--- src/rtl/alu_exec.sv ---
// Execute-stage ALU: single-cycle ADD/logic ops, iterative shifts and optional MUL,
// valid/ready on both sides. Define ALU_MUL_EN to build the shift-and-add multiplier.
module alu_exec #(
  parameter int WIDTH = 32
) (
  input  logic             clk,
  input  logic             rst_n,
  input  logic             in_valid,
  output logic             in_ready,
  input  logic [WIDTH-1:0] a,
  input  logic [WIDTH-1:0] b,
  input  logic [3:0]       op,
  output logic             out_valid,
  input  logic             out_ready,
  output logic [WIDTH-1:0] result,
  output logic [3:0]       flags,
  output logic             err,
  output logic [1:0]       dbg_state
);

  localparam int SW = $clog2(WIDTH);
  localparam int CW = SW + 1;

  localparam logic [1:0] IDLE = 2'd0;
  localparam logic [1:0] BUSY = 2'd1;
  localparam logic [1:0] DONE = 2'd2;

  localparam logic [3:0] OP_ADD = 4'd0;
  localparam logic [3:0] OP_AND = 4'd1;
  localparam logic [3:0] OP_OR  = 4'd2;
  localparam logic [3:0] OP_XOR = 4'd3;
  localparam logic [3:0] OP_SLL = 4'd4;
  localparam logic [3:0] OP_SRL = 4'd5;
  localparam logic [3:0] OP_SRA = 4'd6;
  localparam logic [3:0] OP_MUL = 4'd7;

  // Handshake: a transfer happens on a rising edge where valid and ready are
  // both high; out_valid and the result payload hold until that transfer.

  logic [1:0]       state;
  logic [WIDTH-1:0] a_q;
  logic [3:0]       op_q;
  logic [CW-1:0]    cnt;
`ifdef ALU_MUL_EN
  logic [WIDTH-1:0] b_q;
  logic [WIDTH-1:0] acc_q;
  logic [WIDTH-1:0] prod_next;
`endif

  logic [WIDTH:0]   sum;
  logic [SW-1:0]    shamt;
  logic             is_shift;
  logic             is_mul;
  logic             is_legal;
  logic [WIDTH-1:0] imm_res;
  logic             imm_c;
  logic             imm_v;
  logic [WIDTH-1:0] sh_next;
  logic [WIDTH-1:0] done_val;

  assign in_ready  = (state == IDLE);
  assign dbg_state = state;

  always_comb begin
    sum      = {1'b0, a} + {1'b0, b};
    shamt    = b[SW-1:0];
    is_shift = (op == OP_SLL) || (op == OP_SRL) || (op == OP_SRA);
`ifdef ALU_MUL_EN
    is_mul   = (op == OP_MUL);
`else
    is_mul   = 1'b0;
`endif
    is_legal = (op <= OP_SRA) || is_mul;
    imm_res  = '0;
    imm_c    = 1'b0;
    imm_v    = 1'b0;
    case (op)
      OP_ADD: begin
        imm_res = sum[WIDTH-1:0];
        imm_c   = sum[WIDTH];
        imm_v   = (a[WIDTH-1] == b[WIDTH-1]) && (sum[WIDTH-1] != a[WIDTH-1]);
      end
      OP_AND: imm_res = a & b;
      OP_OR:  imm_res = a | b;
      OP_XOR: imm_res = a ^ b;
      OP_SLL, OP_SRL, OP_SRA: imm_res = a;
      default: imm_res = '0;
    endcase
  end

  // One-bit step of the iterative shifter; SRA keeps the sign bit.
  always_comb begin
    case (op_q)
      OP_SLL:  sh_next = {a_q[WIDTH-2:0], 1'b0};
      OP_SRL:  sh_next = {1'b0, a_q[WIDTH-1:1]};
      OP_SRA:  sh_next = {a_q[WIDTH-1], a_q[WIDTH-1:1]};
      default: sh_next = a_q;
    endcase
  end

`ifdef ALU_MUL_EN
  assign prod_next = acc_q + (b_q[0] ? a_q : '0);
  assign done_val  = (op_q == OP_MUL) ? prod_next : sh_next;
`else
  assign done_val  = sh_next;
`endif

  always_ff @(posedge clk or negedge rst_n) begin
    if (!rst_n) begin
      state     <= IDLE;
      a_q       <= '0;
      op_q      <= '0;
      cnt       <= '0;
      out_valid <= 1'b0;
      result    <= '0;
      flags     <= '0;
      err       <= 1'b0;
`ifdef ALU_MUL_EN
      b_q       <= '0;
      acc_q     <= '0;
`endif
    end else begin
      case (state)
        IDLE: begin
          if (in_valid) begin
            a_q  <= a;
            op_q <= op;
            err  <= 1'b0;
`ifdef ALU_MUL_EN
            b_q   <= b;
            acc_q <= '0;
`endif
            if (is_shift && (shamt != '0)) begin
              state <= BUSY;
              cnt   <= {1'b0, shamt};
            end else if (is_mul) begin
              state <= BUSY;
              cnt   <= CW'(WIDTH);
            end else begin
              // Illegal ops land here with imm_res=0, giving flags {1,0,0,0}.
              state     <= DONE;
              out_valid <= 1'b1;
              result    <= imm_res;
              flags     <= {(imm_res == '0), imm_res[WIDTH-1], imm_c, imm_v};
              err       <= !is_legal;
            end
          end
        end
        BUSY: begin
          cnt <= cnt - CW'(1);
`ifdef ALU_MUL_EN
          if (op_q == OP_MUL) begin
            acc_q <= prod_next;
            a_q   <= {a_q[WIDTH-2:0], 1'b0};
            b_q   <= {1'b0, b_q[WIDTH-1:1]};
          end else begin
            a_q <= sh_next;
          end
`else
          a_q <= sh_next;
`endif
          if (cnt == CW'(1)) begin
            state     <= DONE;
            out_valid <= 1'b1;
            result    <= done_val;
            flags     <= {(done_val == '0), done_val[WIDTH-1], 2'b00};
          end
        end
        DONE: begin
          if (out_ready) begin
            state     <= IDLE;
            out_valid <= 1'b0;
          end
        end
        default: state <= IDLE;
      endcase
    end
  end

endmodule
--- config.mk ---
export PLATFORM = ihp-sg13g2
export DESIGN_NAME = alu_exec
export DESIGN_NICKNAME = d
export VERILOG_FILES = /design/src/rtl/alu_exec.sv
export SDC_FILE = /design/constraint.sdc
export NUM_CORES = 1
export LEC_CHECK = 0
export BUFFER_PORTS_ARGS = -buffer_cell sg13g2_buf_2
export CAP_MARGIN = 0
export CORE_MARGIN = 24
export CORE_UTILIZATION = 60
export DETAILED_ROUTE_END_ITERATION = 10
export GPL_ROUTABILITY_DRIVEN = 1
export GPL_TIMING_DRIVEN = 0
export PLACE_DENSITY = 0.83
export SLEW_MARGIN = 20
export SYNTH_ARGS = -nofsm -noshare
export SYNTH_HDL_FRONTEND = slang
export SYNTH_SLANG_ARGS = --single-unit
export TNS_END_PERCENT = 1
--- constraint.sdc ---
create_clock -name clk -period 3.15 [get_ports clk]
set_input_delay 0.315 -clock clk [delete_from_list [all_inputs] [get_ports clk]]
set_output_delay 0.315 -clock clk [all_outputs]
set_load 0.01 [all_outputs]
Word-level counts from Yosys, hierarchy flattened
Index checks and enable logic that the tools add are counted.

storage, ports and cells
  output and inout port bits = 41
  input bits = 72
  register bits = 82

cells by class
  mux-type cells = 28
  add/sub/neg operators = 2
  equal/unequal tests = 19
  reductions and logical operators = 19
  magnitude comparators = 1
  bitwise operators = 3

operator list
  kind                                                                    number
  32-bit case mux with 5 select lines                                     1
  32-bit 2-to-1 mux                                                       4
  32-bit case mux with 2 select lines                                     2
  32-bit case mux with 3 select lines                                     1
  32-bit logical NOT                                                      2
  32-bit by 32-bit adder with 33-bit output                               1
  32-bit AND                                                              1
  32-bit OR                                                               1
  32-bit bitwise XOR                                                      1
  4-bit by 3-bit equality test with 1-bit output (second input constant)  6
  4-bit 2-to-1 mux                                                        3
  6-bit 2-to-1 mux                                                        2
  6-bit case mux with 2 select lines                                      1
  4-bit by 2-bit equality test with 1-bit output (second input constant)  2
  2-bit 2-to-1 mux                                                        4
  2-bit != test (second input constant)                                   4
  4-bit case mux with 2 select lines                                      1
  1-bit 2-to-1 mux                                                        7
  6-bit by 1-bit equality test with 1-bit output (second input constant)  1
  2-bit case mux with 3 select lines                                      1
  3-bit AND reduction                                                     2
  6-bit by 1-bit subtractor with 6-bit output (second input constant)     1
  5-bit AND reduction                                                     1
  5-bit nonzero test                                                      1
  other kinds (18)                                                        21

Logic depth before layout (Yosys ltp)
Gate-level depths: netlist (run 1).

  depth in word-level cells = 7
  mapped depth = 19
  gate-level depth less buffers = 15

Worst setup path after synthesis (run 1)
No wires, ideal clock.

  path kind = input-to-reg
  start point = input port a[5]
  end point = register flags[3]
  buffers on the path = 2
  arrival time = 2600 ps
  stages on the path = 17
  setup slack = 431 ps
  library setup time = 119 ps
  cell sequence = buf_2 -> a22oi_1 -> nand3_1 -> a21o_2 -> o21ai_1 -> nor4_2 -> nor4_1 -> a221oi_1 -> or4_1 -> buf_4 -> a221oi_1 -> nor3_2 -> o21ai_1 -> o21ai_1 -> mux2_1 -> nand4_1 -> a21o_1

on the way
  longest elaborated chain between the ends = 6

RTL lines
  what                                                               RTL line  text
  start: declaration                                                 10        input logic [WIDTH-1:0] a,
  32-bit by 32-bit adder with 33-bit output (tied with other cells)  65        sum = {1'b0, a} + {1'b0, b};
  32-bit case mux with 5 select lines *                              77        case (op)
  32-bit logical NOT *                                               144       flags <= {(imm_res == '0), imm_res[WIDTH-1], imm_c, imm_v};
  4-bit 2-to-1 mux *                                                 133       if (is_shift && (shamt != '0)) begin
  4-bit 2-to-1 mux *                                                 125       if (in_valid) begin
  4-bit case mux with 2 select lines *                               123       case (state)
  end signal: assignment                                             144
  end signal: assignment                                             166       flags <= {(done_val == '0), done_val[WIDTH-1], 2'b00};
  end: declaration                                                   16        output logic [3:0] flags,

Every way passes the cells marked *; elsewhere a longest branch is shown, timed or not. The select of a mux whose other input is x is not followed.
A chain may end at the register's enable or synchronous reset.

Final worst setup path (run 1)
  start point = input port a[6]
  end point = register flags[3]

Same word-level chain as after synthesis.

==> impl_metrics.ini, run 1 <==
[pwr]
clkPwrFrac_pct = 20.6
p_leak_uw = 0.551
switching_power_uw = 1930
swShare_pct = 34.9
ir_worst_vdd_uv = 6360
p_comb_share_pct = 38.3
p_int_uw = 3590
power_uw = 5520
p_seq_share_pct = 41.1
power_density_nw_per_um2 = 318

[die]
ios = 113
die-area_sq_um = 42900
placementRows = 41
tap_cells = 0
core_sq_um = 24600
initial_core_util_pct = 61.7
die_y_um = 207
die_w_um = 207

[global_routing]
antenna_found_initial = 0
grt_pass1_wl_um = 64200
grt_usage_pct = 13.0
grt_overflow = 0
grt_max_degree = 17
first_global_vias = 9270

[sta]
timing.setup.tns_ps = 0
drv_fanout = 1
fin_skew_ps = 5.14
fin_crit_ps = 3050
max-slew-margin-rel_pct = 83.2
final-hold-violation-count = 0
maxSlewViolCount = 0
tightest_slew_ps = 422
fin_crit_sh_pct = 96.7
finalSetupViolations = 0
max_freq_ghz = 0.328

[drt]
drtPass1Iterations = 5
wl_per_cell_um = 29.9
drt.antenna.violating_nets = 0
top_layer_used = Metal5
drt_iter0_markers = 906
wl_metal2_um = 18200
viasPerCell = 7.10
routed_wl_um = 42800
drc = 0
wl_metal4_um = 4520
wl_metal3_um = 20000
vias = 10142

[yosys]
synth_top_area_cell = dfrbpq_1
netlist.area_leader.share_pct = 26.1
ys.flop_type = dfrbpq_1
synth.yosys.seq_area_share_pct = 26.1
syn_avg_cell_area_sq_um = 12.3
synth_common_cells = o21ai_1 (164), nand2_1 (153), nor2_1 (116)
synth_nets = 1304
yosys.cell_count.top_type = o21ai_1
synth.area.top_cells = dfrbpq_1 (26%), o21ai_1 (9.8%), nand2_1 (7.3%)
syn_inst = 1232
synth_area_sq_um = 15200
ys_warn_count = 1
synth_seq_cells = 81
synth.distinct_cells = 36

[setup_path]
crit_arrival_ps = 3220
required_ps = 3330
path_class = in -> reg
crit_path_end_kind = flop
cp_max_fo = 8
crit_start = a[6]
r2r_slack_ps = 440
cp-start-kind = input port
r2r_start = dbg_state[0]

[cts]
cts_buffers = 17
clk_pin_slew_ps = 30
numClockSinks = 81
cts.hold.buffers_added = 0
clk_latency_ps = 300
htreeDepth = 4
clk_path_buf_depth = 2
cts_tree = built
cts-root-buf = buf_8

[hold_path]
hp-class = in -> reg
hp-start = out_ready

[final_layout]
fill_cells = 1288
area_growth_pct = 14.4
multiInputGateArea_sq_um = 9520
n_antenna_cell = 0
seqCellArea_sq_um = 3970
drive_gt1_share_pct = 8.96
num-nets-final = 1488

[status]
violations = max-fanout violations
status = finished with violations

[placement]
hpwl_um = 34800
port_buffers = 58
gp_congestion = 0.512

[run]
cap_violations = 0
## cell families (layout without fill, tap and decap cells)
logic type,after synthesis,count (layout),synth area share [%]
AOI/OAI and AO/OA,412,412,28.2
xor gates and xnor gates,49,49,4.68
and+or+nand+nor,474,474,26.6
DFF,81,81,26.1
buffers and inverters,192,389,11.6
muxes,24,24,2.87
## worst paths after layout
path | to | cells past startpoint
hold / removal | out_valid | 2
setup reg to reg | flags[3] | 16
setup / recovery | flags[3] | 19
max in group asynchronous | result[13] | 5
min in group asynchronous | a_q[2] | 3
hold reg to reg | result[2] | 2
## worst max-delay path: stages
cell and delay [ps]:
buf_2 60, buf_2 90, buf_1 180, o21ai_1 110, a221oi_1 190, nand3b_1 120, o21ai_1 130, nor4_2 280
buf_1 170, nor3_2 80, mux2_1 160, nor4_2 220, nand4_1 150, nor4_1 200, nand4_1 180, nor4_2 210
nand3_1 150, nor3_1 110, a21o_1 130
## metrics by stage
step / hold WS, ps / instance area (sq um) / util (%) / worst slack [ps] / instances
floorplan: 284 / 15200 / - / 431 / 1232
global placement: 271 / 15700 / 63.8 / -227 / 1290
detailed placement: 276 / 16500 / 66.9 / -387 / 1394
CTS: 126 / 17300 / 70.4 / 60.7 / 1428
global route: 123 / 17400 / 70.6 / -1.99 / 1429
finish: 154 / 17400 / 70.6 / 104 / 1429
## cell usage in the layout (no fill, tap or decap), types with 36 or more instances in the layout
| cell | Yosys | routed |
|---|---|---|
| a21o_1 | 36 | 36 |
| a21oi_1 | 68 | 68 |
| a221oi_1 | 42 | 42 |
| a22oi_1 | 101 | 101 |
| and2_1 | 36 | 36 |
| buf_1 | 103 | 209 |
| buf_2 | 8 | 67 |
| dfrbpq_1 | 81 | 81 |
| inv_1 | 51 | 66 |
| nand2_1 | 153 | 153 |
| nor2_1 | 116 | 116 |
| o21ai_1 | 164 | 164 |
## power by group through the flow
stage / Clock, uW / Sequential (uW) / Combinational [uW]
4_1_cts: 1140 / 2260 / 2060
5_1_grt: 1180 / 2310 / 2300
3_3_place_gp: 0 / 2260 / 1910
2_1_floorplan: 0 / 2230 / 1320
3_5_place_dp: 0 / 2260 / 2050
6_report: 1140 / 2270 / 2110
## metal layers
| metal | GRT usage, % | vias to the layer above |
|---|---|---|
| Metal1 | - | 4795 |
| Metal2 | 30.8 | 4641 |
| Metal4 | 0.734 | 24 |
| Metal5 | 0 | - |
| Metal3 | 21.6 | 682 |
## sequential cells by signal (all words and copies together), names as in the netlist
signal and cells:
dbg_state 2, flags 4, op_q 4, result 31, a_q 32, out_valid 1, cnt 6, err 1
## cell type report
cell class	count	area share, %
multi-input cells	959	54.8
repair buffers	165	7.51
flip-flops and latches	81	22.8
clock inverters	15	0.470
plain buffers	141	8.52
inverters	51	1.60
clock buffers	17	4.31
## repair_timing
item / CTS / global route
gates resized for setup: 1 / 4
gates cloned: 0 / 0
setup buffers: 2 / 1
endpoints found under the setup margin: 1 / 5
pin swaps: 1 / 3
(Power assumes the default switching activity.)
==> run 2, diff against run 1 <==
Settings changed: REMOVE_ABC_BUFFERS set to 1.
==> impl_metrics.ini, run 2 (synthesis gave the netlist of run 1 again) <==
[status]
status = finished with violations
violations = max-fanout violations

[pwr]
p_seq_share_pct = 41.2
ir_worst_vdd_uv = 9840
power_density_nw_per_um2 = 325
p_comb_share_pct = 37.8
p_leak_uw = 0.581
power_uw = 5490
clkPwrFrac_pct = 21.0
swShare_pct = 35.1
switching_power_uw = 1930
p_int_uw = 3560

[sta]
fin_crit_sh_pct = 94.9
whs_ps = 150
finalSetupViolations = 0
max_freq_ghz = 0.335
drv_fanout = 1
fin_skew_ps = 13.5
maxSlewViolCount = 0
timing.setup.tns_ps = 0
tightest_slew_ps = 725
final-hold-violation-count = 0
max-slew-margin-rel_pct = 71.1
fin_crit_ps = 2990

[setup_path]
path_class = in -> reg
cp_num_buf_inv = 4
crit_arrival_ps = 3170
cp_max_fo = 8
max_stage_delay_ps = 230
crit_end = flags[3]
r2r_slack_ps = 250
r2r_start = dbg_state[0]
critPathSlowestCell = buf_2
required_ps = 3330
crit_cells = 19
r2r.worst_path.cells = 17
crit_path_end_kind = flop
path_delay_family = simple AND/OR/NAND/NOR gates
r2r-end = flags[3]
crit_start = op[3]
crit_chain = buf_2 -> buf_1 -> buf_2 -> nand2b_1 -> a221oi_1 -> nor2_1 -> nand2b_1 -> a21oi_1 -> buf_2 -> and2_1 -> nand4_1 -> nor4_2 -> nand4_1 -> nor4_2 -> nand4_1 -> nor4_2 -> nand3_1 -> nor3_1 -> a21o_1
cp-start-kind = input port

[cts]
cts_tree = built
cts_buffers = 17
clk_pin_slew_ps = 30
clk_latency_ps = 300
cts-root-buf = buf_8
numClockSinks = 81
htreeDepth = 4
clk_path_buf_depth = 2

[global_routing]
use_metal2_pct = 31.7
antenna_found_initial = 0
grt_max_degree = 17
grt.busiest_layer = Metal2
metal3_usage_pct = 20.6
grt_pass1_wl_um = 64500
first_global_vias = 9197
grt_overflow = 0
grt_usage_pct = 13.0
use_metal4_pct = 0.920

[drt]
viasPerCell = 7.24
vias = 10111
drc = 0
routed_wl_um = 43000
wl_per_cell_um = 30.8
drt.antenna.violating_nets = 0
drt_iter0_markers = 1058
drtPass1Iterations = 5

[die]
die_w_um = 207
initial_core_util_pct = 61.7
die-area_sq_um = 42900
ios = 113
core_sq_um = 24600
placementRows = 41
die_y_um = 207
tap_cells = 0

[placement]
hpwl_um = 33200
port_buffers = 112
gp_congestion = 0.503

[final_layout]
fill_cells = 1268
n_antenna_cell = 0
fin_util_pct = 68.7
area_growth_pct = 11.3
drive_gt1_share_pct = 13.0
largest_reg_flops = 32
largestRegisters = a_q: 32 flops, result: 31 flops, cnt: 6 flops
regMostFlops = a_q
num-nets-final = 1456
layout_commonest_cell = o21ai_1
final_cell_mix = o21ai_1 (164), nand2_1 (153), buf_2 (138), buf_1 (132), nor2_1 (116)

[hold_path]
hp-class = in -> reg

[run]
cap_violations = 0
-- run 2: cell count changes in the layout (fill, tap and decap cells not counted), sizes merged --
cell	before	now
buf	323	291
-- run 2: worst min-delay path by stage --
stage,start,to,slack (ps),cells past startpoint
after floorplan,cnt[2],cnt[2],280,2
after global placement,result[4],result[4],270,2
after detailed placement,result[6],result[6],270,2
after CTS,out_ready,out_valid,140,2
after global routing,out_ready,out_valid,120,2
final,out_ready,out_valid,150,2
-- run 2: area by class of cell --
cell class	instances	area [sq um]	area share, %
Multi-Input combinational cell	959	9560	56.6
Sequential cell	81	3970	23.5
Clock buffer	17	749	4.43
Timing Repair Buffer	274	2270	13.4
Inverter	51	279	1.65
Clock inverter	15	81.6	0.483
-- run 2: power groups by stage --
stage / clock network (uW) / logic [uW] / registers [uW]
2_1_floorplan: 0 / 1140 / 2270
3_3_place_gp: 0 / 1750 / 2320
3_5_place_dp: 0 / 1980 / 2250
4_1_cts: 1150 / 2030 / 2250
5_1_grt: 1190 / 2260 / 2300
6_report: 1150 / 2080 / 2260
-- run 2: routing by layer --
layer / wire, um / up-vias
Metal1: - / 4708
Metal2: 19500 / 4704
Metal3: 19200 / 680
Metal4: 4250 / 19
Metal5: 110 / -
-- run 2: stage by stage --
step | std cells | worst slack, ps | area [sq um]
5_1_grt | 1397 | -31.8 | 16900
4_1_cts | 1386 | 10.2 | 16800
6_report | 1397 | 160 | 16900
3_5_place_dp | 1354 | -1040 | 15800
2_1_floorplan | 1091 | 329 | 13700
3_3_place_gp | 1203 | -1300 | 14700
-- run 2: repair_timing --
action | 4_1_cts | 5_1_grt
hold buffers | 0 | 0
pin swaps | 2 | 16
setup buffers | 1 | 18
setup endpoints to repair | 1 | 5
resized for setup | 26 | 17
==> run 3, diff against run 2 <==
Clock period 3.15 ns to 3.84 ns, I/O delays scaled along.
==> impl_metrics.ini, run 3 (synthesis gave the netlist of run 1 again) <==
[final_layout]
num-nets-final = 1444
largest_reg_flops = 32
layout_commonest_cell = o21ai_1
area_growth_pct = 9.95
fill_cells = 1292
n_antenna_cell = 0
drive_gt1_share_pct = 10.7
final_cell_mix = o21ai_1 (164), nand2_1 (153), buf_1 (145), buf_2 (117), nor2_1 (116)
regMostFlops = a_q
largestRegisters = a_q: 32 flops, result: 31 flops, cnt: 6 flops
layout.cells.non_filler = 1385
fin_util_pct = 67.8

[setup_path]
r2r-end = flags[3]
path_class = in -> reg
cp_max_fo = 8
r2r.worst_path.cells = 19
cp-start-kind = input port
crit_path_frequent_cell = buf_2
critPathSlowestCell = nand4_1
crit_chain = buf_2 -> buf_1 -> buf_2 -> buf_2 -> nor2b_2 -> buf_2 -> buf_1 -> mux2_1 -> a21o_1 -> a21oi_1 -> inv_1 -> nor4_1 -> nand4_1 -> nor4_2 -> nand4_1 -> nor4_2 -> nand4_1 -> nor4_2 -> nand3_1 -> nor3_1 -> a21o_1
required_ps = 4020
r2r_start = dbg_state[1]
crit_arrival_ps = 3790
crit_path_end_kind = flop
r2r_slack_ps = 290
max_stage_delay_ps = 250

[die]
placementRows = 41
die-area_sq_um = 42900
core_sq_um = 24600
initial_core_util_pct = 61.7
tap_cells = 0
die_w_um = 207
die_y_um = 207
ios = 113

[global_routing]
grt_usage_pct = 13.0
grt_max_degree = 17
antenna_found_initial = 0
grt_pass1_wl_um = 64300
first_global_vias = 9207
grt_overflow = 0

[sta]
fin_crit_ps = 3610
max-slew-margin-rel_pct = 71.5
layout_setup_ws_ps = 226
final-hold-violation-count = 0
fin_skew_ps = 15.3
finalSetupViolations = 0
drv_fanout = 1
max_freq_ghz = 0.277
whs_ps = 220
fin_crit_sh_pct = 94.1
maxSlewViolCount = 0
rsz0062_at_grt = no
tightest_slew_ps = 716

[placement]
port_buffers = 112
place_inst = 1354
hpwl_um = 33200
gp_congestion = 0.503
dp_slack_ps = -423

[pwr]
power_uw = 4490
ir_worst_vdd_uv = 7890
power_density_nw_per_um2 = 269
p_leak_uw = 0.587

[cts]
numClockSinks = 81
cts-root-buf = buf_8
clk_latency_ps = 300
cts_buffers = 17
htreeDepth = 4
cts.hold.buffers_added = 0
clk_pin_slew_ps = 30
clk_path_buf_depth = 2
cts_setup_buffers = 0
cts_tree = built

[drt]
wl_per_cell_um = 30.7
drc = 0
vias = 10045
drt.antenna.violating_nets = 0
viasPerCell = 7.25
routed_wl_um = 42500
drtPass1Iterations = 5
drt_iter0_markers = 1023

[hold_path]
hold_end = out_valid
holdPathStages = 2
hp-class = in -> reg
hp-start = out_ready

[status]
status = finished with violations
violations = max-fanout violations

[run]
cap_violations = 0
-- run 3: how the worst max path moves through the flow --
| stage | start | end | slack [ps] | cells past startpoint |
|---|---|---|---|---|
| 2_1_floorplan | dbg_state[1] | flags[3] | 1020 | 13 |
| 3_3_place_gp | op[0] | flags[3] | -670 | 16 |
| 3_5_place_dp | op[1] | flags[3] | -420 | 22 |
| 4_1_cts | op[1] | flags[3] | 60 | 22 |
| 5_1_grt | op[1] | flags[3] | 50 | 21 |
| 6_report | op[1] | flags[3] | 230 | 21 |
-- run 3: routing by layer --
layer	vias up	track usage [%]	wire length, um
Metal5	-	0.205	480
Metal4	51	0.982	4680
Metal3	734	20.5	18600
Metal2	4581	31.4	18700
Metal1	4679	-	-
-- run 3: cell type report --
| type | count | area [sq um] | area share (%) |
|---|---|---|---|
| clock inverters | 15 | 81.6 | 0.489 |
| inverters | 51 | 278 | 1.66 |
| flip-flops and latches | 81 | 3970 | 23.8 |
| multi-input cells | 959 | 9510 | 57.0 |
| repair buffers | 262 | 2110 | 12.7 |
| clock buffers | 17 | 749 | 4.49 |
-- run 3: stage by stage --
stage / setup TNS (ps) / area, sq um
2_1_floorplan: 0 / 13700
3_5_place_dp: -423 / 15800
3_3_place_gp: -1320 / 14700
4_1_cts: 0 / 16700
6_report: 0 / 16700
5_1_grt: 0 / 16700
-- run 3: where the power goes --
group | switching (uW) | total, uW | internal, uW
Combinational | 1060 | 1690 | 627
Clock | 311 | 946 | 635
Sequential | 206 | 1850 | 1650
-- run 3: what timing repair did --
action | in CTS | in global routing
gates resized for setup | 3 | 7
endpoints found under the setup margin | 1 | 1
pin swaps | 0 | 1
-- run 3: worst max-delay path, delay by kind of cell --
kind | cells | cell delay (ps)
AO/OA/AOI/OAI | 3 | 340
buffers and inverters | 7 | 1020
multiplexers | 1 | 160
AND/OR/NAND/NOR | 10 | 1880
